This run uses the ASAP7 PDK with modified .lib files. The gates' delay, capacitance and power values were changed, so the results differ from those of the original ASAP7. The other PDK files (.lef, .gds, wire RC) are unchanged.

File: src/rtl/rng_pkg.sv
// Shared types, constants and pure functions for the xorshift random source.
package rng_pkg;

  localparam int unsigned WORD_W = 32;
  localparam int unsigned SEED_W = 8;

  typedef enum logic [1:0] {
    PH_IDLE   = 2'd0,
    PH_SEED   = 2'd1,
    PH_WARMUP = 2'd2,
    PH_RUN    = 2'd3
  } phase_e;

  localparam logic [SEED_W-1:0] SEED_XOR = 8'hA5;
  localparam logic [SEED_W-1:0] SEED_PAD = 8'h5A;

  localparam int unsigned SHL_A = 13;
  localparam int unsigned SHR_B = 17;
  localparam int unsigned SHL_C = 5;

  // One xorshift32 step; all shifts logical and truncated to 32 bits.
  function automatic logic [WORD_W-1:0] xorshift32_step(input logic [WORD_W-1:0] x);
    logic [WORD_W-1:0] t;
    t = x ^ (x << SHL_A);
    t = t ^ (t >> SHR_B);
    return t ^ (t << SHL_C);
  endfunction

  // The constant low byte keeps the expanded seed away from the all-zero lock-up state.
  function automatic logic [WORD_W-1:0] seed_expand(input logic [SEED_W-1:0] seed_id);
    return {seed_id, ~seed_id, seed_id ^ SEED_XOR, SEED_PAD};
  endfunction

endpackage

File: src/rtl/rng_fifo.sv
// First-word-fall-through output buffer with flush; every output is a flop.
module rng_fifo #(
  parameter int unsigned FIFO_DEPTH = 4,
  parameter int unsigned DATA_W     = 32
) (
  input  logic                        clk,
  input  logic                        reset,
  input  logic                        flush,
  input  logic                        push,
  input  logic [DATA_W-1:0]           push_data,
  input  logic                        pop,
  output logic [DATA_W-1:0]           head,
  output logic                        valid,
  output logic                        full,
  output logic                        empty,
  output logic [$clog2(FIFO_DEPTH):0] fill
);

  localparam int unsigned AW     = $clog2(FIFO_DEPTH);
  localparam int unsigned FILL_W = AW + 1;

  logic [DATA_W-1:0] mem_q [FIFO_DEPTH];
  logic [DATA_W-1:0] mem_d [FIFO_DEPTH];
  logic [AW-1:0]     wr_ptr_q, wr_ptr_d;
  logic [AW-1:0]     rd_ptr_q, rd_ptr_d;
  logic [FILL_W-1:0] fill_q, fill_d;
  logic [DATA_W-1:0] head_q, head_d;
  logic              valid_q, valid_d;
  logic              full_q, full_d;
  logic              empty_q, empty_d;
  logic              do_push, do_pop;

  // Next-state of storage, pointers and the registered head/status view.
  always_comb begin
    mem_d    = mem_q;
    wr_ptr_d = wr_ptr_q;
    rd_ptr_d = rd_ptr_q;
    fill_d   = fill_q;
    do_pop   = pop & (fill_q != '0);
    do_push  = push & ((fill_q != FILL_W'(FIFO_DEPTH)) | do_pop);

    if (flush) begin
      wr_ptr_d = '0;
      rd_ptr_d = '0;
      fill_d   = '0;
    end else begin
      if (do_push) begin
        mem_d[wr_ptr_q] = push_data;
        wr_ptr_d        = wr_ptr_q + AW'(1);
      end
      if (do_pop) begin
        rd_ptr_d = rd_ptr_q + AW'(1);
      end
      case ({do_push, do_pop})
        2'b10:   fill_d = fill_q + FILL_W'(1);
        2'b01:   fill_d = fill_q - FILL_W'(1);
        default: fill_d = fill_q;
      endcase
    end

    empty_d = (fill_d == '0);
    valid_d = ~empty_d;
    full_d  = (fill_d == FILL_W'(FIFO_DEPTH));
    head_d  = empty_d ? '0 : mem_d[rd_ptr_d];
  end

  always_ff @(posedge clk) begin
    if (reset) begin
      wr_ptr_q <= '0;
      rd_ptr_q <= '0;
      fill_q   <= '0;
      head_q   <= '0;
      valid_q  <= 1'b0;
      full_q   <= 1'b0;
      empty_q  <= 1'b1;
    end else begin
      wr_ptr_q <= wr_ptr_d;
      rd_ptr_q <= rd_ptr_d;
      fill_q   <= fill_d;
      head_q   <= head_d;
      valid_q  <= valid_d;
      full_q   <= full_d;
      empty_q  <= empty_d;
    end
  end

  // Storage needs no reset: it is only visible through head, which is cleared.
  always_ff @(posedge clk) begin
    mem_q <= mem_d;
  end

  assign head  = head_q;
  assign valid = valid_q;
  assign full  = full_q;
  assign empty = empty_q;
  assign fill  = fill_q;

endmodule

File: src/rtl/xorshift_rng.sv
// Seeded xorshift32 source: seed expansion, fixed warm-up, then one step per free FIFO slot.
module xorshift_rng
  import rng_pkg::*;
#(
  parameter int unsigned WARMUP_STEPS = 8,
  parameter int unsigned FIFO_DEPTH   = 4
) (
  input  logic                        clk,
  input  logic                        reset,
  input  logic [7:0]                  seed_ID,
  input  logic                        start,
  output logic [31:0]                 rnd_data,
  output logic                        rnd_valid,
  input  logic                        rnd_ready,
  output logic [1:0]                  phase,
  output logic [$clog2(FIFO_DEPTH):0] fill
);

  localparam int unsigned CNT_W = (WARMUP_STEPS > 1) ? $clog2(WARMUP_STEPS) : 1;

  phase_e            phase_q, phase_d;
  logic [WORD_W-1:0] x_q, x_d;
  logic [CNT_W-1:0]  cnt_q, cnt_d;
  logic [SEED_W-1:0] seed_q, seed_d;
  logic [WORD_W-1:0] x_step;
  logic              fifo_push, fifo_flush, fifo_pop;
  logic              fifo_full, fifo_empty;

  assign fifo_pop = rnd_ready & ~fifo_empty;

  // Phase sequencing and generator advance; start overrides whatever the phase wanted.
  always_comb begin
    phase_d    = phase_q;
    x_d        = x_q;
    cnt_d      = cnt_q;
    seed_d     = seed_q;
    fifo_push  = 1'b0;
    fifo_flush = 1'b0;
    x_step     = xorshift32_step(x_q);

    case (phase_q)
      PH_IDLE: begin
        phase_d = PH_IDLE;
      end
      PH_SEED: begin
        x_d        = seed_expand(seed_q);
        cnt_d      = '0;
        fifo_flush = 1'b1;
        phase_d    = PH_WARMUP;
      end
      PH_WARMUP: begin
        x_d   = x_step;
        cnt_d = cnt_q + CNT_W'(1);
        if (cnt_q == CNT_W'(WARMUP_STEPS - 1)) begin
          phase_d = PH_RUN;
        end
      end
      PH_RUN: begin
        // Hold x while the buffer is full so no step is ever skipped.
        if (!fifo_full || fifo_pop) begin
          x_d       = x_step;
          fifo_push = 1'b1;
        end
      end
      default: begin
        phase_d = PH_IDLE;
      end
    endcase

    if (start) begin
      seed_d     = seed_ID;
      phase_d    = PH_SEED;
      x_d        = x_q;
      cnt_d      = cnt_q;
      fifo_push  = 1'b0;
      fifo_flush = 1'b1;
    end
  end

  always_ff @(posedge clk) begin
    if (reset) begin
      phase_q <= PH_IDLE;
      x_q     <= '0;
      cnt_q   <= '0;
      seed_q  <= '0;
    end else begin
      phase_q <= phase_d;
      x_q     <= x_d;
      cnt_q   <= cnt_d;
      seed_q  <= seed_d;
    end
  end

  rng_fifo #(
    .FIFO_DEPTH (FIFO_DEPTH),
    .DATA_W     (WORD_W)
  ) u_fifo (
    .clk       (clk),
    .reset     (reset),
    .flush     (fifo_flush),
    .push      (fifo_push),
    .push_data (x_step),
    .pop       (fifo_pop),
    .head      (rnd_data),
    .valid     (rnd_valid),
    .full      (fifo_full),
    .empty     (fifo_empty),
    .fill      (fill)
  );

  assign phase = phase_q;

endmodule

File: config.mk
export PLATFORM = asap7
export DESIGN_NAME = xorshift_rng
export DESIGN_NICKNAME = d
export VERILOG_FILES = /design/src/rtl/rng_pkg.sv /design/src/rtl/rng_fifo.sv /design/src/rtl/xorshift_rng.sv
export SDC_FILE = /design/constraint.sdc
export NUM_CORES = 1
export LEC_CHECK = 0
export ABC_AREA = 1
export BC_NLDM_LIB_FILES = /design/modified/asap7sc7p5t_AO_RVT_FF_nldm_211120.lib /design/modified/asap7sc7p5t_INVBUF_RVT_FF_nldm_220122.lib /design/modified/asap7sc7p5t_OA_RVT_FF_nldm_211120.lib /design/modified/asap7sc7p5t_SIMPLE_RVT_FF_nldm_211120.lib /design/modified/asap7sc7p5t_SEQ_RVT_FF_nldm_220123.lib
export BUFFER_PORTS_ARGS = -buffer_cell BUFx2_ASAP7_75t_R
export CAP_MARGIN = 10
export CORE_MARGIN = 1.5
export CORE_UTILIZATION = 64
export CORNER = BC
export CTS_BUF_LIST = BUFx8_ASAP7_75t_R
export DETAILED_ROUTE_END_ITERATION = 16
export GPL_TIMING_DRIVEN = 0
export PLACE_DENSITY = 0.95
export SETUP_SLACK_MARGIN = 5.0
export SLEW_MARGIN = 25
export SYNTH_ARGS = -nofsm -noshare
export SYNTH_HDL_FRONTEND = slang
export SYNTH_SLANG_ARGS = --single-unit
File: constraint.sdc
# times in ps, capacitances in fF
create_clock -name clk -period 150 [get_ports clk]
set_input_delay 15 -clock clk [delete_from_list [all_inputs] [get_ports clk]]
set_output_delay 15 -clock clk [all_outputs]
set_load 0.5 [all_outputs]
File: asap7_excerpts/config.mk
# Some lines of asap7/config.mk
# The design's config.mk overrides what is set with ?=.
export DONT_USE_CELLS          = *x1p*_ASAP7* *xp*_ASAP7*
export DONT_USE_CELLS          += SDF* ICG*
export MIN_ROUTING_LAYER       ?= M2
export MIN_CLK_ROUTING_LAYER   ?= M4
export MAX_ROUTING_LAYER       ?= M7
File: asap7_excerpts/tech.lef
# Some lines of asap7/lef/asap7_tech_1x_201209.lef
LAYER M2
  TYPE ROUTING ;
  DIRECTION HORIZONTAL ;
  WIDTH 0.018 ;
  PITCH 0.045 0.036 ;
END M2
LAYER M3
  TYPE ROUTING ;
  DIRECTION VERTICAL ;
  PITCH 0.036 ;
  WIDTH 0.018 ;
END M3
LAYER M4
  TYPE ROUTING ;
  DIRECTION HORIZONTAL ;
  PITCH 0.048 ;
  WIDTH 0.024 ;
END M4
LAYER M5
  TYPE ROUTING ;
  DIRECTION VERTICAL ;
  PITCH 0.048 ;
  WIDTH 0.024 ;
END M5
LAYER M6
  TYPE ROUTING ;
  DIRECTION HORIZONTAL ;
  PITCH 0.064 ;
  WIDTH 0.032 ;
END M6
LAYER M7
  TYPE ROUTING ;
  DIRECTION VERTICAL ;
  PITCH 0.064 ;
  WIDTH 0.032 ;
  TYPE ROUTING ;
  DIRECTION VERTICAL ;
END M7
# Some lines of asap7/lef/asap7sc7p5t_28_R_1x_220121a.lef
SITE asap7sc7p5t
  CLASS CORE ;
  SIZE 0.054 BY 0.270 ;
END asap7sc7p5t
File: asap7_excerpts/setRC.tcl
# Some lines of asap7/setRC.tcl
# kohm/um and fF/um, for estimates until the routed wires are extracted.
set_layer_rc -layer M2 -resistance 4.62311E-02 -capacitance 1.84542E-01
set_layer_rc -layer M3 -resistance 3.63251E-02 -capacitance 1.53955E-01
set_layer_rc -layer M4 -resistance 2.03083E-02 -capacitance 1.89434E-01
set_layer_rc -layer M5 -resistance 1.93005E-02 -capacitance 1.71593E-01
set_layer_rc -layer M6 -resistance 1.18619E-02 -capacitance 1.76146E-01
set_layer_rc -layer M7 -resistance 1.25311E-02 -capacitance 1.47030E-01
set_wire_rc -signal -resistance 3.23151E-02 -capacitance 1.73323E-01
set_wire_rc -clock -resistance 5.13971E-02 -capacitance 1.44549E-01
File: asap7_excerpts/modified/cells.lib
/* Modified .lib (not the original ASAP7 values) */
/* Excerpt of the modified library that the flow read. Cells: for some kinds of gate, the type with
   the most instances after synthesis (run 1). Some cells of the worst setup path after synthesis
   (run 1) are included. Some of that path's arcs have their delay table, with only the index points
   near the path's slews and loads. Further tables are examples, with their first few index points
   only. All files have the units and conditions of the first. Other cells, attributes and tables
   are omitted. */
/* /design/modified/asap7sc7p5t_AO_RVT_FF_nldm_211120.lib (modified) */
library (asap7sc7p5t_AO_RVT_FF_nldm_211120) {
  delay_model : table_lookup;
  capacitive_load_unit (1,ff);
  leakage_power_unit : "1pW";
  time_unit : "1ps";
  voltage_unit : "1V";
  nom_voltage : 0.77;
  lu_table_template (delay_template_7x7_x1) {
    variable_1 : input_net_transition;
    variable_2 : total_output_net_capacitance;
  }
  cell (AOI21x1_ASAP7_75t_R) {
    area : 0.11664;
    leakage_power () {
      value : 76.753;
    }
    pin (Y) {
      direction : output;
      function : "(!A1 * !B) + (!A2 * !B)";
      max_capacitance : 23.04;
      timing () {
        related_pin : "A1";
        timing_sense : negative_unate;
        timing_type : combinational;
        cell_rise (delay_template_7x7_x1) {
          index_1 ("5, 10, 20");
          index_2 ("0.36, 0.72, 1.44");
          values ( \
            "5.01324, 5.88367, 7.54215", \
            "5.80301, 6.77067, 8.45788", \
            "6.88356, 7.99777, 9.98701" \
          );
        }
      }
    }
    pin (A1) {
      direction : input;
      capacitance : 1.10341;
      rise_capacitance : 1.08872;
      fall_capacitance : 1.10341;
    }
    pin (A2) {
      direction : input;
      capacitance : 0.969895;
      rise_capacitance : 0.969068;
      fall_capacitance : 0.969895;
    }
    pin (B) {
      direction : input;
      capacitance : 1.10504;
      rise_capacitance : 1.10504;
      fall_capacitance : 1.10283;
    }
  }
}
/* /design/modified/asap7sc7p5t_INVBUF_RVT_FF_nldm_220122.lib (modified) */
library (asap7sc7p5t_INVBUF_RVT_FF_nldm_211120) {
  lu_table_template (delay_template_7x7_x1) {
    variable_1 : input_net_transition;
    variable_2 : total_output_net_capacitance;
  }
  power_lut_template (power_template_7x7_x1) {
    variable_1 : input_transition_time;
    variable_2 : total_output_net_capacitance;
  }
  cell (BUFx3_ASAP7_75t_R) {
    area : 0.08748;
    leakage_power () {
      value : 123.942;
    }
    pin (Y) {
      direction : output;
      function : "A";
      max_capacitance : 92.16;
      timing () {
        related_pin : "A";
        timing_sense : positive_unate;
        timing_type : combinational;
        cell_rise (delay_template_7x7_x1) {
          index_1 ("5, 10");
          index_2 ("2.88, 5.76");
          values ( \
            "8.62595, 10.5095", \
            "9.60544, 11.4819" \
          );
        }
      }
    }
    pin (A) {
      direction : input;
      capacitance : 0.658837;
      rise_capacitance : 0.658698;
      fall_capacitance : 0.658837;
    }
  }
  cell (INVx1_ASAP7_75t_R) {
    area : 0.04374;
    leakage_power () {
      value : 18.9174;
    }
    pin (Y) {
      direction : output;
      function : "!A";
      max_capacitance : 46.08;
      internal_power () {
        related_pin : "A";
        rise_power (power_template_7x7_x1) {
          index_1 ("5, 10");
          index_2 ("0.72, 1.44");
          values ( \
            "0.188898, 0.194547", \
            "0.181876, 0.185276" \
          );
        }
      }
    }
    pin (A) {
      direction : input;
      capacitance : 0.540136;
      rise_capacitance : 0.540106;
      fall_capacitance : 0.540136;
    }
  }
  cell (INVx2_ASAP7_75t_R) {
    area : 0.05832;
    pin (Y) {
      direction : output;
      function : "!A";
      max_capacitance : 92.16;
      timing () {
        related_pin : "A";
        timing_sense : negative_unate;
        timing_type : combinational;
        cell_rise (delay_template_7x7_x1) {
          index_1 ("5, 10");
          index_2 ("1.44, 2.88");
          values ( \
            "2.83687, 3.96437", \
            "3.64092, 4.94698" \
          );
        }
      }
    }
    pin (A) {
      direction : input;
      capacitance : 1.04316;
      rise_capacitance : 1.0424;
      fall_capacitance : 1.04316;
    }
  }
}
/* /design/modified/asap7sc7p5t_OA_RVT_FF_nldm_211120.lib (modified) */
library (asap7sc7p5t_OA_RVT_FF_nldm_211120) {
  lu_table_template (delay_template_7x7_x1) {
    variable_1 : input_net_transition;
    variable_2 : total_output_net_capacitance;
  }
  cell (OA21x2_ASAP7_75t_R) {
    area : 0.10206;
    leakage_power () {
      value : 133.784;
    }
    pin (Y) {
      direction : output;
      function : "(A1 * B) + (A2 * B)";
      max_capacitance : 92.16;
    }
    pin (A1) {
      direction : input;
      capacitance : 0.593623;
      rise_capacitance : 0.585715;
      fall_capacitance : 0.593623;
    }
    pin (A2) {
      direction : input;
      capacitance : 0.62255;
      rise_capacitance : 0.62255;
      fall_capacitance : 0.622484;
    }
    pin (B) {
      direction : input;
      capacitance : 0.610868;
      rise_capacitance : 0.610868;
      fall_capacitance : 0.604082;
    }
  }
  cell (OAI21x1_ASAP7_75t_R) {
    area : 0.11664;
    pin (Y) {
      direction : output;
      function : "(!A1 * !A2) + (!B)";
      max_capacitance : 46.08;
      timing () {
        related_pin : "A2";
        timing_sense : negative_unate;
        timing_type : combinational;
        cell_rise (delay_template_7x7_x1) {
          index_1 ("5, 10, 20");
          index_2 ("0.72, 1.44");
          values ( \
            "5.86932, 7.31531", \
            "6.77364, 8.24015", \
            "8.17917, 9.85431" \
          );
        }
      }
    }
    pin (A1) {
      direction : input;
      capacitance : 1.18964;
      rise_capacitance : 1.18964;
      fall_capacitance : 1.17592;
    }
    pin (A2) {
      direction : input;
      capacitance : 1.03576;
      rise_capacitance : 1.03451;
      fall_capacitance : 1.03576;
    }
    pin (B) {
      direction : input;
      capacitance : 1.32373;
      rise_capacitance : 1.32314;
      fall_capacitance : 1.32373;
    }
  }
}
/* /design/modified/asap7sc7p5t_SIMPLE_RVT_FF_nldm_211120.lib (modified) */
library (asap7sc7p5t_SIMPLE_RVT_FF_nldm_250407) {
  lu_table_template (delay_template_7x7) {
    variable_1 : input_net_transition;
    variable_2 : total_output_net_capacitance;
  }
  power_lut_template (power_template_7x7) {
    variable_1 : input_transition_time;
    variable_2 : total_output_net_capacitance;
  }
  cell (AND2x4_ASAP7_75t_R) {
    area : 0.1458;
    pin (Y) {
      direction : output;
      function : "(A * B)";
      max_capacitance : 184.32;
      timing () {
        related_pin : "A";
        timing_sense : positive_unate;
        timing_type : combinational;
        cell_fall (delay_template_7x7) {
          index_1 ("20, 40");
          index_2 ("5.76, 11.52");
          values ( \
            "11.8269, 13.9295", \
            "14.6944, 16.8407" \
          );
        }
      }
    }
    pin (A) {
      direction : input;
      capacitance : 0.959047;
      rise_capacitance : 0.959047;
      fall_capacitance : 0.939828;
    }
    pin (B) {
      direction : input;
      capacitance : 0.924205;
      rise_capacitance : 0.922564;
      fall_capacitance : 0.924205;
    }
  }
  cell (AND3x1_ASAP7_75t_R) {
    area : 0.08748;
    cell_leakage_power : 44.4928;
    leakage_power () {
      value : 44.4928;
    }
    pin (Y) {
      direction : output;
      function : "(A * B * C)";
      max_capacitance : 46.08;
    }
    pin (A) {
      direction : input;
      capacitance : 0.555324;
      rise_capacitance : 0.554559;
      fall_capacitance : 0.555324;
    }
    pin (B) {
      direction : input;
      capacitance : 0.52058;
      rise_capacitance : 0.52058;
      fall_capacitance : 0.511085;
    }
    pin (C) {
      direction : input;
      capacitance : 0.548604;
      rise_capacitance : 0.548604;
      fall_capacitance : 0.538456;
    }
  }
  cell (NAND2x1_ASAP7_75t_R) {
    area : 0.08748;
    cell_leakage_power : 61.3392;
    leakage_power () {
      value : 61.3392;
    }
    pin (Y) {
      direction : output;
      function : "(!A) + (!B)";
      max_capacitance : 46.08;
      internal_power () {
        related_pin : "B";
        rise_power (power_template_7x7) {
          index_1 ("5, 10");
          index_2 ("0.72, 1.44, 2.88");
          values ( \
            "0.287481, 0.31431, 0.338857", \
            "0.2622, 0.285476, 0.31255" \
          );
        }
      }
    }
    pin (A) {
      direction : input;
      capacitance : 1.10056;
      rise_capacitance : 1.10056;
      fall_capacitance : 1.06622;
    }
    pin (B) {
      direction : input;
      capacitance : 1.10216;
      rise_capacitance : 1.10052;
      fall_capacitance : 1.10216;
    }
  }
  cell (NAND2x2_ASAP7_75t_R) {
    area : 0.1458;
    pin (Y) {
      direction : output;
      function : "(!A) + (!B)";
      max_capacitance : 92.16;
      timing () {
        related_pin : "A";
        timing_sense : negative_unate;
        timing_type : combinational;
        cell_rise (delay_template_7x7) {
          index_1 ("10, 20, 40");
          index_2 ("2.88, 5.76");
          values ( \
            "6.37196, 8.57914", \
            "8.20674, 10.5095", \
            "10.9212, 13.924" \
          );
        }
      }
    }
    pin (A) {
      direction : input;
      capacitance : 2.14107;
      rise_capacitance : 2.14107;
      fall_capacitance : 2.07691;
    }
    pin (B) {
      direction : input;
      capacitance : 2.2662;
      rise_capacitance : 2.26231;
      fall_capacitance : 2.2662;
    }
  }
  cell (NOR2x1_ASAP7_75t_R) {
    area : 0.08748;
    cell_leakage_power : 44.4967;
    leakage_power () {
      value : 44.4967;
    }
    pin (Y) {
      direction : output;
      function : "(!A * !B)";
      max_capacitance : 46.08;
    }
    pin (A) {
      direction : input;
      capacitance : 1.13302;
      rise_capacitance : 1.09486;
      fall_capacitance : 1.13302;
    }
    pin (B) {
      direction : input;
      capacitance : 1.14836;
      rise_capacitance : 1.14836;
      fall_capacitance : 1.14632;
    }
  }
  cell (NOR2x2_ASAP7_75t_R) {
    area : 0.1458;
    pin (Y) {
      direction : output;
      function : "(!A * !B)";
      max_capacitance : 92.16;
      timing () {
        related_pin : "A";
        timing_sense : negative_unate;
        timing_type : combinational;
        cell_fall (delay_template_7x7) {
          index_1 ("5, 10");
          index_2 ("1.44, 2.88, 5.76");
          values ( \
            "4.36756, 5.50123, 7.6826", \
            "5.3214, 6.46664, 8.66067" \
          );
        }
      }
    }
    pin (A) {
      direction : input;
      capacitance : 2.19264;
      rise_capacitance : 2.12033;
      fall_capacitance : 2.19264;
    }
    pin (B) {
      direction : input;
      capacitance : 2.31564;
      rise_capacitance : 2.31564;
      fall_capacitance : 2.31125;
    }
  }
  cell (OR3x1_ASAP7_75t_R) {
    area : 0.08748;
    cell_leakage_power : 43.684;
    leakage_power () {
      value : 43.684;
    }
    pin (Y) {
      direction : output;
      function : "(A) + (B) + (C)";
      max_capacitance : 46.08;
      timing () {
        related_pin : "A";
        timing_sense : positive_unate;
        timing_type : combinational;
        cell_rise (delay_template_7x7) {
          index_1 ("5, 10, 20");
          index_2 ("0.72, 1.44");
          values ( \
            "6.89002, 8.32561", \
            "7.86062, 9.29803", \
            "9.18638, 10.6445" \
          );
        }
      }
    }
    pin (A) {
      direction : input;
      capacitance : 0.509882;
      rise_capacitance : 0.509882;
      fall_capacitance : 0.508924;
    }
    pin (B) {
      direction : input;
      capacitance : 0.478286;
      rise_capacitance : 0.469139;
      fall_capacitance : 0.478286;
    }
    pin (C) {
      direction : input;
      capacitance : 0.504089;
      rise_capacitance : 0.493867;
      fall_capacitance : 0.504089;
    }
  }
  cell (XOR2x2_ASAP7_75t_R) {
    area : 0.16038;
    cell_leakage_power : 159.297;
    leakage_power () {
      value : 159.297;
    }
    pin (Y) {
      direction : output;
      function : "(A * !B) + (!A * B)";
      max_capacitance : 92.16;
      timing () {
        related_pin : "A";
        timing_sense : non_unate;
        timing_type : combinational;
        cell_rise (delay_template_7x7) {
          index_1 ("5, 10, 20");
          index_2 ("1.44, 2.88, 5.76");
          values ( \
            "13.3784, 14.8757, 17.4245", \
            "14.2282, 15.7279, 18.2762", \
            "15.7062, 17.2071, 19.757" \
          );
        }
      }
    }
    pin (A) {
      direction : input;
      capacitance : 1.01574;
      rise_capacitance : 0.937093;
      fall_capacitance : 1.01574;
    }
    pin (B) {
      direction : input;
      capacitance : 1.10337;
      rise_capacitance : 1.10337;
      fall_capacitance : 1.0967;
    }
  }
}
/* /design/modified/asap7sc7p5t_SEQ_RVT_FF_nldm_220123.lib (modified) */
library (asap7sc7p5t_SEQ_RVT_FF_nldm_220123) {
  lu_table_template (delay_template_7x7) {
    variable_1 : input_net_transition;
    variable_2 : total_output_net_capacitance;
  }
  power_lut_template (passive_power_template_7x1) {
    variable_1 : input_transition_time;
  }
  cell (DFFHQNx1_ASAP7_75t_R) {
    area : 0.2916;
    leakage_power () {
      value : 138.642;
    }
    pin (QN) {
      direction : output;
      function : "IQN";
      max_capacitance : 46.08;
      timing () {
        related_pin : "CLK";
        timing_sense : non_unate;
        timing_type : rising_edge;
        cell_fall (delay_template_7x7) {
          index_1 ("5, 10");
          index_2 ("2.88, 5.76");
          values ( \
            "27.4332, 33.2808", \
            "28.4427, 34.2896" \
          );
        }
      }
    }
    pin (CLK) {
      direction : input;
      capacitance : 0.381067;
      rise_capacitance : 0.377738;
      fall_capacitance : 0.381067;
      internal_power () {
        when : "(!D * !QN)";
        fall_power (passive_power_template_7x1) {
          index_1 ("5, 10");
          values ( \
            "0.82483, 0.818172" \
          );
        }
      }
    }
    pin (D) {
      direction : input;
      capacitance : 0.453585;
      rise_capacitance : 0.453585;
      fall_capacitance : 0.452057;
    }
    ff (IQN,IQNN) {
      clocked_on : "CLK";
      next_state : "!D";
    }
  }
}
(results with the modified .lib)
# Cells and area after synthesis (run 1), for the excerpt's cell types
[synth_cells_by_type]
columns = ["cell", "n", "total_area_um2"]
rows = [
  ["NAND2x1", 503, 44.002],
  ["DFFHQNx1", 215, 62.694],
  ["INVx1", 210, 9.185],
  ["NOR2x1", 45, 3.937],
  ["XOR2x2", 44, 7.057],
  ["AOI21x1", 44, 5.132],
  ["AND3x1", 39, 3.412],
  ["OA21x2", 28, 2.858],
  ["BUFx3", 28, 2.449],
  ["NOR2x2", 12, 1.750],
  ["AND2x4", 10, 1.458],
  ["NAND2x2", 6, 0.875],
  ["OAI21x1", 4, 0.467],
  ["INVx2", 4, 0.233],
  ["OR3x1", 3, 0.262],
  ["types not in the excerpt (21)", 218, 30.458],
  ["all cells", 1413, 176.228],
]

# Worst setup path after synthesis (run 1), arc by arc
# Ideal clock, no wire load.
[synth_launch]
kind = "register to register"
launch_clk_at_ps = 0.0
[synth_path_arcs]
columns = ["cell", "arc", "edges", "input_slew_ps", "load_fF", "arc_delay_ps"]
rows = [
  ["DFFHQNx1", "CLK->QN", "rise->fall", 0.0, 4.28, 29.3],
  ["AND2x4", "A->Y", "fall->fall", 20.7, 8.15, 12.8],
  ["INVx2", "A->Y", "fall->rise", 7.5, 2.12, 3.8],
  ["NOR2x2", "A->Y", "rise->fall", 4.8, 2.19, 4.9],
  ["NOR2x2", "A->Y", "fall->rise", 6.1, 9.90, 11.4],
  ["NAND2x2", "B->Y", "rise->fall", 20.3, 3.06, 5.8],
  ["OAI21x1", "A2->Y", "fall->rise", 7.5, 0.94, 6.8],
  ["XOR2x2", "A->Y", "rise->rise", 8.9, 2.29, 14.9],
  ["NAND2x1", "B->Y", "rise->fall", 6.6, 3.76, 6.6],
  ["NAND2x2", "A->Y", "fall->rise", 11.1, 2.90, 6.6],
  ["BUFx3", "A->Y", "rise->rise", 8.1, 4.90, 10.6],
  ["AND2x2", "B->Y", "rise->rise", 8.4, 0.45, 7.6],
]
[synth_capture]
arrival_time_ps = 121.1
required_time_ps = 140.3
path_slack_ps = 19.2

(results with the modified .lib)
==> flow_summary.toml, run 1 <==
[status]
outcome = "finished, final reports clean"

[logic_synthesis]
syn_area_per_cell_um2 = 0.125
synth_comb_area_leader = "simple AND/OR/NAND/NOR gates"
synth_cell_types = 36
synth_compound_area_frac = 0.0649
yosys.area_share.adder = 0
synth.yosys.seq_area_share = 0.356
synth_nets = 1425
ys_ff_latch = 215
syn_inst = 1413
synth_warnings = 1
synth_xor_area_frac = 0.0583
synthSimpleGateAreaFrac = 0.429
netlist_area_um2 = 176
synth_flop_cell = "DFFHQNx1"
synthArstFlopShare = 0

[final_layout]
antenna_cells = 0
postLayoutCoreUtil = 0.701
nets = 1521
drive_above_1_share = 0.219
regArea_um2 = 62.7
final_area_um2 = 191
fillCellCount = 1178
stdcell_count = 1646
multi_input_area_um2 = 97.7
area_growth_pct = 8.62

[sta]
rsz0062_at_grt = "yes"
timing.final.crit_share = 0.950
timing.final.max_slew_violations = 0
finalHoldViolations = 0
worst_slack_ps = 7.55
worstMarginPinSlew_ps = 38.5
fin_crit_ps = 142
skew_ps = 2.75
finalSetupViolCount = 0
fin_tns_setup_ps = 0
relSlewSlack = 0.880
max_freq_ghz = 7.02

[floorplan]
die_h_um = 19.6
core_um2 = 273
dieArea_um2 = 384
num_rows = 61
io_pins = 50
start_util = 0.645
die_x_um = 19.6

[drt]
m2_length_um = 1170
drt_iter0_markers = 159
final_antenna_net_count = 0
routed_wl_um = 3340
wl_per_cell_um = 2.03
via_per_inst = 6.80
drc = 0
drt_pass1_iterations = 5
dr_wl_m3_um = 1710
wl_m4_um = 366
vias = 11200

[place]
placedCellCount = 1582
hpwl_um = 2400
pre_cts_slack_ps = 4.98
place.gp.congestion = 0.600
port_buffers = 47
postPlaceCellArea_um2 = 183

[grt]
grt_use_total = 0.104
overflow = 0
grt_pass1_vias = 10600
grt_pass1_wl_um = 5220
grt_max_degree = 14

[setup_path]
path_class = "register to register"
end_kind = "register"
worstPathArrival_ps = 172
crit_required_ps = 180
cp_max_fo = 10
start_kind = "register"

[clock_network]
clock_latency_ps = 39
cts_sinks = 215
clockRootBuffer = "BUFx8"
cts_tree = "built"
cts_max_path_buffers = 3
htreeDepth = 1
cts.clk_slew.worst_paths_ps = 8
cts_buffers = 23

[pwr]
power_leakage_nw = 117
ir_drop_mv = 15.4
power_density_nw_per_um2 = 28200

[job]
maxCapViolCount = 0

[min_path]
worst_hold_path_type = "input pin to register"
## critical path, cell delays in order, from the launching register on
cell and delay (ps):
DFFHQNx2 29, AND2x4 11, BUFx3 8, NAND3x1 8, AND4x1 13, BUFx3 10, BUFx3 13, NAND2x1 8
NAND3x1 7, NAND3x1 5, NAND2x1 5, AND2x4 7
## cell families after synthesis
| kind of cell | count (synthesis) |
|---|---|
| flops | 215 |
| buf+inv | 283 |
| simple gates | 752 |
| compound gates | 99 |
| xor+xnor | 64 |
## metal layers
metal | share of wire | track usage | vias to the layer above
M7 | 0 | 0 | -
M6 | 0.00090 | 0 | 0
M5 | 0.027 | 0.0204 | 2
M4 | 0.11 | 0.0228 | 101
M3 | 0.51 | 0.227 | 640
M2 | 0.35 | 0.229 | 6011
M1 | - | - | 4441
## layout by cell type (no fill, tap or decap), types with 2 or more instances in the layout
cell type / count
AOI221x1: 4
INVx1: 216
OA21x2: 28
DFFHQNx1: 214
NOR2x2: 12
INVx2: 7
AND3x1: 39
OAI21x1: 4
AND2x4: 10
BUFx8: 29
XNOR2x2: 19
BUFx6f: 12
OR3x1: 3
BUFx12f: 2
BUFx3: 33
XOR2x2: 44
NAND3x2: 3
NAND2x1: 501
NOR2x1: 45
AND2x2: 19
OA211x2: 9
BUFx5: 2
AO21x1: 5
NAND3x1: 103
AO22x1: 4
NAND2x2: 8
AOI21x1: 44
BUFx2: 79
BUFx4f: 9
AND4x1: 5
INVx3: 5
## cell type report
type | count | area share
Tap cell | 122 | 0.0186
Buffer | 66 | 0.0356
Timing Repair Buffer | 71 | 0.0282
Multi-Input combinational cell | 915 | 0.510
Clock buffer | 29 | 0.0265
Sequential cell | 215 | 0.328
Inverter | 217 | 0.0503
Clock inverter | 11 | 0.00305
## cells in the mapped netlist (2+ instances only)
master,count,area [um2]
NAND2x1,503,44.0
DFFHQNx1,215,62.7
INVx1,210,9.19
NAND3x1,105,16.8
NOR2x1,45,3.94
AOI21x1,44,5.13
XOR2x2,44,7.06
AND3x1,39,3.41
BUFx3,28,2.45
OA21x2,28,2.86
AND2x2,19,1.66
XNOR2x2,19,3.05
BUFx2,16,1.17
NOR2x2,12,1.75
AND2x4,10,1.46
BUFx6f,10,1.46
BUFx4f,9,1.05
OA211x2,9,1.05
NAND2x2,6,0.875
AND4x1,5,0.510
AO21x1,5,0.437
AO22x1,4,0.525
AOI221x1,4,0.816
INVx2,4,0.233
OAI21x1,4,0.467
INVx3,3,0.219
OR3x1,3,0.262
BUFx5,2,0.233
## repair_timing
action	4_1_cts	5_1_grt
hold buffers	17	0
endpoints found under the hold margin	11	0
setup buffers	0	7
endpoints found under the setup margin	0	32
gates resized for setup	0	9
## power by group
group | switching [W] | leakage (nW) | total [W] | internal, W
sequential | 0.0000362 | 31.6 | 0.00266 | 0.00263
clock | 0.000645 | 4.36 | 0.00176 | 0.00112
combinational | 0.000522 | 81.1 | 0.000974 | 0.000452
## registers in the layout, indices dropped and copies added, names as in the netlist
name             cells
x_q                 32
u_fifo.mem_q       128
u_fifo.empty         1
u_fifo.rd_ptr_q      2
u_fifo.head         32
u_fifo.valid         1
u_fifo.fill          3
u_fifo.full          1
phase                2
cnt_q                3
u_fifo.wr_ptr_q      2
seed_q               8
## final timing paths
kind,cells past startpoint,slack (ps),startpoint,to
max reg2reg,11,8,u_fifo.fill[0],u_fifo.head[26]
max,11,8,u_fifo.fill[0],u_fifo.head[26]
min reg2reg,3,26,u_fifo.mem_q[114],u_fifo.mem_q[114]
min,4,2,reset,x_q[3]
## metrics by stage
stage / hold slack (ps) / power [W]
after CTS: 0.0799 / 0.00539
after global routing: 1.27 / 0.00549
after global placement: 25.7 / 0.00365
after detailed placement: 25.6 / 0.00367
after floorplan: 23.8 / 0.00356
final: 2.11 / 0.00540
(Power assumes the default switching activity.)
==> run 2, diff against run 1 <==
--- a/config.mk
+++ b/config.mk
@@ -5,17 +5,16 @@
 export SDC_FILE = /design/constraint.sdc
 export NUM_CORES = 1
 export LEC_CHECK = 0
-export ABC_AREA = 1
+export ABC_AREA = 0
 export BC_NLDM_LIB_FILES = /design/modified/asap7sc7p5t_AO_RVT_FF_nldm_211120.lib /design/modified/asap7sc7p5t_INVBUF_RVT_FF_nldm_220122.lib /design/modified/asap7sc7p5t_OA_RVT_FF_nldm_211120.lib /design/modified/asap7sc7p5t_SIMPLE_RVT_FF_nldm_211120.lib /design/modified/asap7sc7p5t_SEQ_RVT_FF_nldm_220123.lib
 export BUFFER_PORTS_ARGS = -buffer_cell BUFx2_ASAP7_75t_R
 export CAP_MARGIN = 10
 export CORE_MARGIN = 1.5
-export CORE_UTILIZATION = 64
+export CORE_UTILIZATION = 62
 export CORNER = BC
-export CTS_BUF_LIST = BUFx8_ASAP7_75t_R
 export DETAILED_ROUTE_END_ITERATION = 16
 export GPL_TIMING_DRIVEN = 0
-export PLACE_DENSITY = 0.95
+export PLACE_DENSITY = 0.93
 export SETUP_SLACK_MARGIN = 5.0
 export SLEW_MARGIN = 25
 export SYNTH_ARGS = -nofsm -noshare
(results with the modified .lib)
==> run 2 against run 1 <==
  * The flow now finishes with violations (negative setup slack)
  * Global-route usage increased by 1.4 points
  * Sequential power rose by 4%
  * Combinational power shrank 5.4%
  * Utilization up 3.0 points
  * Worst setup slack got worse by 12 ps
  * Sequential share of layout area grew 2.7 points
  * First-iteration DRC count grew 120%
  * Die area fell by 8.4%
  * Clock skew grew 0.78 ps
  * Count of clock-buffer cells in the layout stayed put
  * Power decreased by 1.9%
  * Area after synthesis down 13%
  * Critical path type unchanged
==> flow_summary.toml, run 2 <==
[status]
outcome = "finished with violations"
violations = "negative setup slack"

[setup_path]
r2r_cells = 10
worstReg2RegEnd = "u_fifo.head[14]"
reg2reg_slack_ps = -4
cp_max_fo = 7
worstPathArrival_ps = 193
path_class = "register to register"
end_kind = "register"
start_kind = "register"
crit_required_ps = 189
rr_startpoint = "phase[0]"

[final_layout]
layout_commonest_cell = "DFFHQNx1"
largest_reg_flops = 128
regArea_um2 = 62.7
final_area_um2 = 177
area_growth_pct = 14.9
multi_input_area_um2 = 82.2
fillCellCount = 928
nets = 1255
antenna_cells = 0
most-common-layout-cells = "DFFHQNx1 (212), BUFx2 (104), INVx1 (92)"
regMostFlops = "u_fifo.mem_q"
drive_above_1_share = 0.447

[min_path]
min_from = "seed_ID[6]"
hold_depth = 4
worst_hold_path_type = "input pin to register"
min_to = "seed_q[6]"

[grt]
busiest_layer = "M2"
grt_pass1_vias = 10200
overflow = 0
m4_usage = 0.0278
grt_max_degree = 14
grt_use_total = 0.117
grt_pass1_wl_um = 5320
use_m2 = 0.265
use_m3 = 0.254

[drt]
drc = 0
wl_per_cell_um = 2.73
final_antenna_net_count = 0
routed_wl_um = 3750
drt_iter0_markers = 356
via_per_inst = 8.27
drt_pass1_iterations = 4
vias = 11300

[pwr]
power_w = 0.00530
ir_drop_mv = 10.8
power_density_nw_per_um2 = 30000
power_leakage_nw = 122

[sta]
fin_crit_ps = 154
worstMarginPinSlew_ps = 33.6
finalHoldViolations = 0
max_freq_ghz = 6.49
worst_slack_ps = -4.17
rsz0062_at_grt = "yes"
skew_ps = 3.53
fin_tns_setup_ps = -37.3
fin_hold_ws_ps = 1.98
finalSetupViolCount = 25
timing.final.crit_share = 1.03
relSlewSlack = 0.895
timing.final.max_slew_violations = 0

[floorplan]
io_pins = 50
die_x_um = 18.8
dieArea_um2 = 352
start_util = 0.636
die_h_um = 18.8
core_um2 = 242
num_rows = 57

[logic_synthesis]
synth_nets = 1108
synth_flop_cell = "DFFHQNx1"
syn_inst = 1096
yosys.area.top_type = "DFFHQNx1"
netlist_area_um2 = 154
synth.yosys.seq_area_share = 0.407
synth_warnings = 1
synth_commonest_cells = "DFFHQNx1 (215), AOI21x1 (90), INVx1 (86), AO21x1 (81), OA21x2 (78)"
synth_cell_types = 38
yosysTopAreaCellShare = 0.407
yosys-top-cells-area = "DFFHQNx1 (41%), AOI21x1 (6.8%), XNOR2x2 (5.5%)"
synthArstFlopShare = 0
ys_ff_latch = 215
syn_area_per_cell_um2 = 0.140
yosysMostFrequentCell = "DFFHQNx1"

[place]
port_buffers = 48
hpwl_um = 2430
postPlaceCellArea_um2 = 161
place.gp.congestion = 0.589

[clock_network]
cts_tree = "built"
clock_latency_ps = 44
cts_max_path_buffers = 3
clockRootBuffer = "BUFx4"
htreeDepth = 1
cts.clk_slew.worst_paths_ps = 8
cts_sinks = 215
cts_buffers = 23

[job]
maxCapViolCount = 0
-- run 2: cell types whose count changed after synthesis, sizes merged, moves of 31 or more --
cell    delta
XNOR2     +34
OR2       +33
NAND2    -464
XOR2      -31
AO21      +76
INV      -131
AOI211    +43
NAND3    -104
OA21      +50
NOR2      -38
AOI21     +46
-- run 2: stage by stage --
step	setup WS (ps)	utilization	instances
finish	-4.17	0.731	1373
global route	-7.76	0.731	1373
CTS	2.01	0.711	1344
detailed placement	-18.7	0.666	1258
global placement	-17.7	0.666	1258
floorplan	1.94	-	1096
-- run 2: kinds of logic after synthesis --
logic type             Yosys count  synth area share
buffers and inverters          171            0.0669
XOR/XNOR                        67            0.0698
AO/OA/AOI/OAI                  415             0.323
flip-flops                     215             0.407
AND/OR/NAND/NOR                228             0.133
-- run 2: cell type report --
type	count	area share
flip-flops and latches	215	0.355
clock inverters	12	0.00346
well taps	114	0.0188
plain buffers	84	0.0526
inverters	86	0.0214
clock buffers	29	0.0255
multi-input cells	711	0.465
repair buffers	122	0.0589
-- run 2: critical path, stage by stage, from the launching register on --
cell and delay, ps:
DFFHQNx1 23, BUFx6f 10, OR3x1 16, AOI211x1 10, BUFx3 13, BUFx6f 9, NAND2x2 6, BUFx6f 10
AO31x2 11, AO221x1 17, OA211x2 20
-- run 2: metal layers --
layer	vias to the layer above	wire [um]	share of wire
M1	4127	-	-
M2	6026	1160	0.31
M3	1053	1910	0.51
M4	142	558	0.15
M5	0	118	0.031
M6	0	0	0
M7	-	0	0
-- run 2: worst max-delay path by stage --
stage               slack [ps]         endpoint           start
floorplan                    2  u_fifo.head[13]  u_fifo.fill[2]
global route                -8  u_fifo.head[16]    u_fifo.empty
CTS                          2  u_fifo.head[15]    u_fifo.empty
global placement           -18  u_fifo.head[29]        phase[0]
detailed placement         -19  u_fifo.head[30]        phase[0]
finish                      -4  u_fifo.head[14]        phase[0]
-- run 2: repair_timing --
action | in CTS | in global routing
setup endpoints to repair | 101 | 71
hold endpoints to repair | 22 | 2
pin swaps | 15 | 25
setup buffers | 23 | 22
hold buffers | 19 | 2
gates cloned | 4 | 7
resized for setup | 62 | 63
-- run 2: power breakdown --
part           switching [W]  total, W  internal, W
logic               0.000430  0.000921     0.000492
registers          0.0000644   0.00276      0.00269
clock network       0.000635   0.00162     0.000983
==> run 3, diff against run 2 <==
--- a/config.mk
+++ b/config.mk
@@ -13,10 +13,11 @@
 export CORE_UTILIZATION = 62
 export CORNER = BC
 export DETAILED_ROUTE_END_ITERATION = 16
-export GPL_TIMING_DRIVEN = 0
 export PLACE_DENSITY = 0.93
 export SETUP_SLACK_MARGIN = 5.0
 export SLEW_MARGIN = 25
 export SYNTH_ARGS = -nofsm -noshare
 export SYNTH_HDL_FRONTEND = slang
+export SYNTH_HIERARCHICAL = 1
+export SYNTH_MINIMUM_KEEP_SIZE = 0
 export SYNTH_SLANG_ARGS = --single-unit
(results with the modified .lib)
==> run 3 against run 2 <==
  * The run still ends with negative setup slack unresolved
  * Clock skew decreased by 0.58 ps
  * Cell count increased by 4.9%
  * Hold slack got worse by 0.11 ps
  * Critical endpoint is now u_fifo/head[30]
==> flow_summary.toml, run 3 <==
[final_layout]
stdcell_count = 1440
drive_above_1_share = 0.426
most-common-layout-cells = "DFFHQNx1 (215), INVx1 (187), OA21x2 (132)"
area_growth_pct = 12.3
nets = 1322
largest_reg_flops = 128
layout_commonest_cell = "DFFHQNx1"
fillCellCount = 1016
final_area_um2 = 173
antenna_cells = 0
postLayoutCoreUtil = 0.714
regMostFlops = "u_fifo/mem_q"

[drt]
via_per_inst = 7.86
wl_per_cell_um = 2.32
vias = 11300
routed_wl_um = 3340
final_antenna_net_count = 0
drc = 0
drt_pass1_iterations = 5
drt_iter0_markers = 300

[setup_path]
cp_max_fo = 3
start_kind = "register"
path_class = "register to register"
crit_required_ps = 189
end_kind = "register"
worstPathArrival_ps = 209

[sta]
fin_crit_ps = 170
timing.final.crit_share = 1.14
fin_tns_setup_ps = -733
timing.final.max_slew_violations = 0
worst_slack_ps = -20.4
max_freq_ghz = 5.87
relSlewSlack = 0.831
skew_ps = 2.95
fin_hold_ws_ps = 1.87
rsz0062_at_grt = "yes"
finalSetupViolCount = 61
finalHoldViolations = 0
worstMarginPinSlew_ps = 54.2

[clock_network]
cts_tree = "built"
cts.clk_slew.worst_paths_ps = 7
cts_max_path_buffers = 3
cts_buffers = 23
clock_latency_ps = 44
htreeDepth = 1
cts_sinks = 215
clockRootBuffer = "BUFx4"

[logic_synthesis]
syn_area_per_cell_um2 = 0.130
synth_flop_cell = "DFFHQNx1"
yosysMostFrequentCell = "DFFHQNx1"
synth.yosys.seq_area_share = 0.408
syn_inst = 1185
synth_nets = 1197
yosysTopAreaCellShare = 0.408
synth_warnings = 33
netlist_area_um2 = 154
yosys.area.top_type = "DFFHQNx1"
ys_ff_latch = 215
synthArstFlopShare = 0
yosys-top-cells-area = "DFFHQNx1 (41%), OA21x2 (8.8%), AO21x1 (6.0%)"
synth_cell_types = 35
synth_commonest_cells = "DFFHQNx1 (215), INVx1 (182), OA21x2 (132), AO21x1 (106), BUFx2 (70)"

[grt]
grt_pass1_wl_um = 5130
grt_use_total = 0.111
overflow = 0
grt_pass1_vias = 10200
grt_max_degree = 45

[min_path]
worst_hold_path_type = "input pin to register"

[place]
hpwl_um = 2310
postPlaceCellArea_um2 = 165
place.gp.congestion = 0.582
port_buffers = 49
placedCellCount = 1371

[pwr]
power_density_nw_per_um2 = 31300
ir_drop_mv = 13.3
power_leakage_nw = 119

[status]
outcome = "finished with violations"
violations = "negative setup slack"

[floorplan]
die_h_um = 18.7
die_x_um = 18.7
start_util = 0.635
dieArea_um2 = 351
core_um2 = 242
num_rows = 57
io_pins = 50

[job]
maxCapViolCount = 0
==> run 3: cell types whose count changed in the layout (fill, tap and decap cells not counted), sizes merged, moves of 17 or more <==
cell,delta
INV,+101
AOI21,-84
OA21,+54
AOI211,-43
AND2,-39
AO221,+38
OR3,+32
AO21,+25
AND3,-17
==> run 3: logic make-up (layout without fill, tap and decap cells) <==
logic type                after synthesis  count (layout)  share of synthesized area
AOI/OAI and AO/OA                     385             385                      0.276
buffers and inverters                 280             421                      0.104
and+or+nand+nor                       236             236                      0.140
DFF                                   215             215                      0.408
xor gates and xnor gates               69              69                     0.0720
==> run 3: final cells by class <==
| class | count | area [um2] | share of cell area |
|---|---|---|---|
| multi-input cells | 690 | 75.1 | 0.435 |
| well taps | 114 | 3.32 | 0.0193 |
| flip-flops and latches | 215 | 62.7 | 0.363 |
| clock inverters | 11 | 0.569 | 0.00330 |
| clock buffers | 30 | 4.83 | 0.0280 |
| repair buffers | 192 | 17.7 | 0.102 |
| inverters | 188 | 8.41 | 0.0487 |
==> run 3: stage by stage <==
stage          power (W)  setup slack, ps
6_report         0.00540            -20.4
5_1_grt          0.00549            -22.0
4_1_cts          0.00538            -18.1
3_5_place_dp     0.00372            -25.5
3_3_place_gp     0.00371            -23.0
2_1_floorplan    0.00351            -25.7
==> run 3: critical path, stage by stage, from the launching register on <==
cell	delay, ps
DFFHQNx1	22
INVx1	4
OA21x2	12
OR3x1	13
INVx2	5
INVx6	2
OR4x2	23
BUFx3	10
OR3x4	22
OA211x2	20
AO21x1	13
AO22x2	16
==> run 3: timing repair <==
item	CTS	global route
setup endpoints to repair	96	120
gates cloned	1	0
hold buffers	20	6
pin swaps	3	19
hold endpoints to repair	19	6
setup buffers	1	0
gates resized for setup	9	4
==> run 3: metal layers <==
layer	global-route usage	vias to the layer above	wire length (um)
M7	0	-	0
M6	0	0	0
M5	0.0164	0	72
M4	0.0287	99	515
M3	0.235	1004	1660
M2	0.259	5943	1090
M1	-	4266	-
==> run 3: final timing paths <==
kind                    startpoint                to  slack (ps)  depth (start not counted)
hold reg to reg   u_fifo/mem_q[44]  u_fifo/mem_q[44]          26                          2
setup / recovery      u_fifo/empty   u_fifo/head[30]         -20                         11
hold / removal          seed_ID[6]         seed_q[6]           2                          4
setup reg to reg      u_fifo/empty   u_fifo/head[30]         -20                         11
==> run 3: report_power, final <==
group,internal (W),switching (W),total (W)
registers,0.00264,0.0000574,0.00270
logic,0.000590,0.000424,0.00101
clock network,0.00106,0.000630,0.00168
total,0.00429,0.00111,0.00540
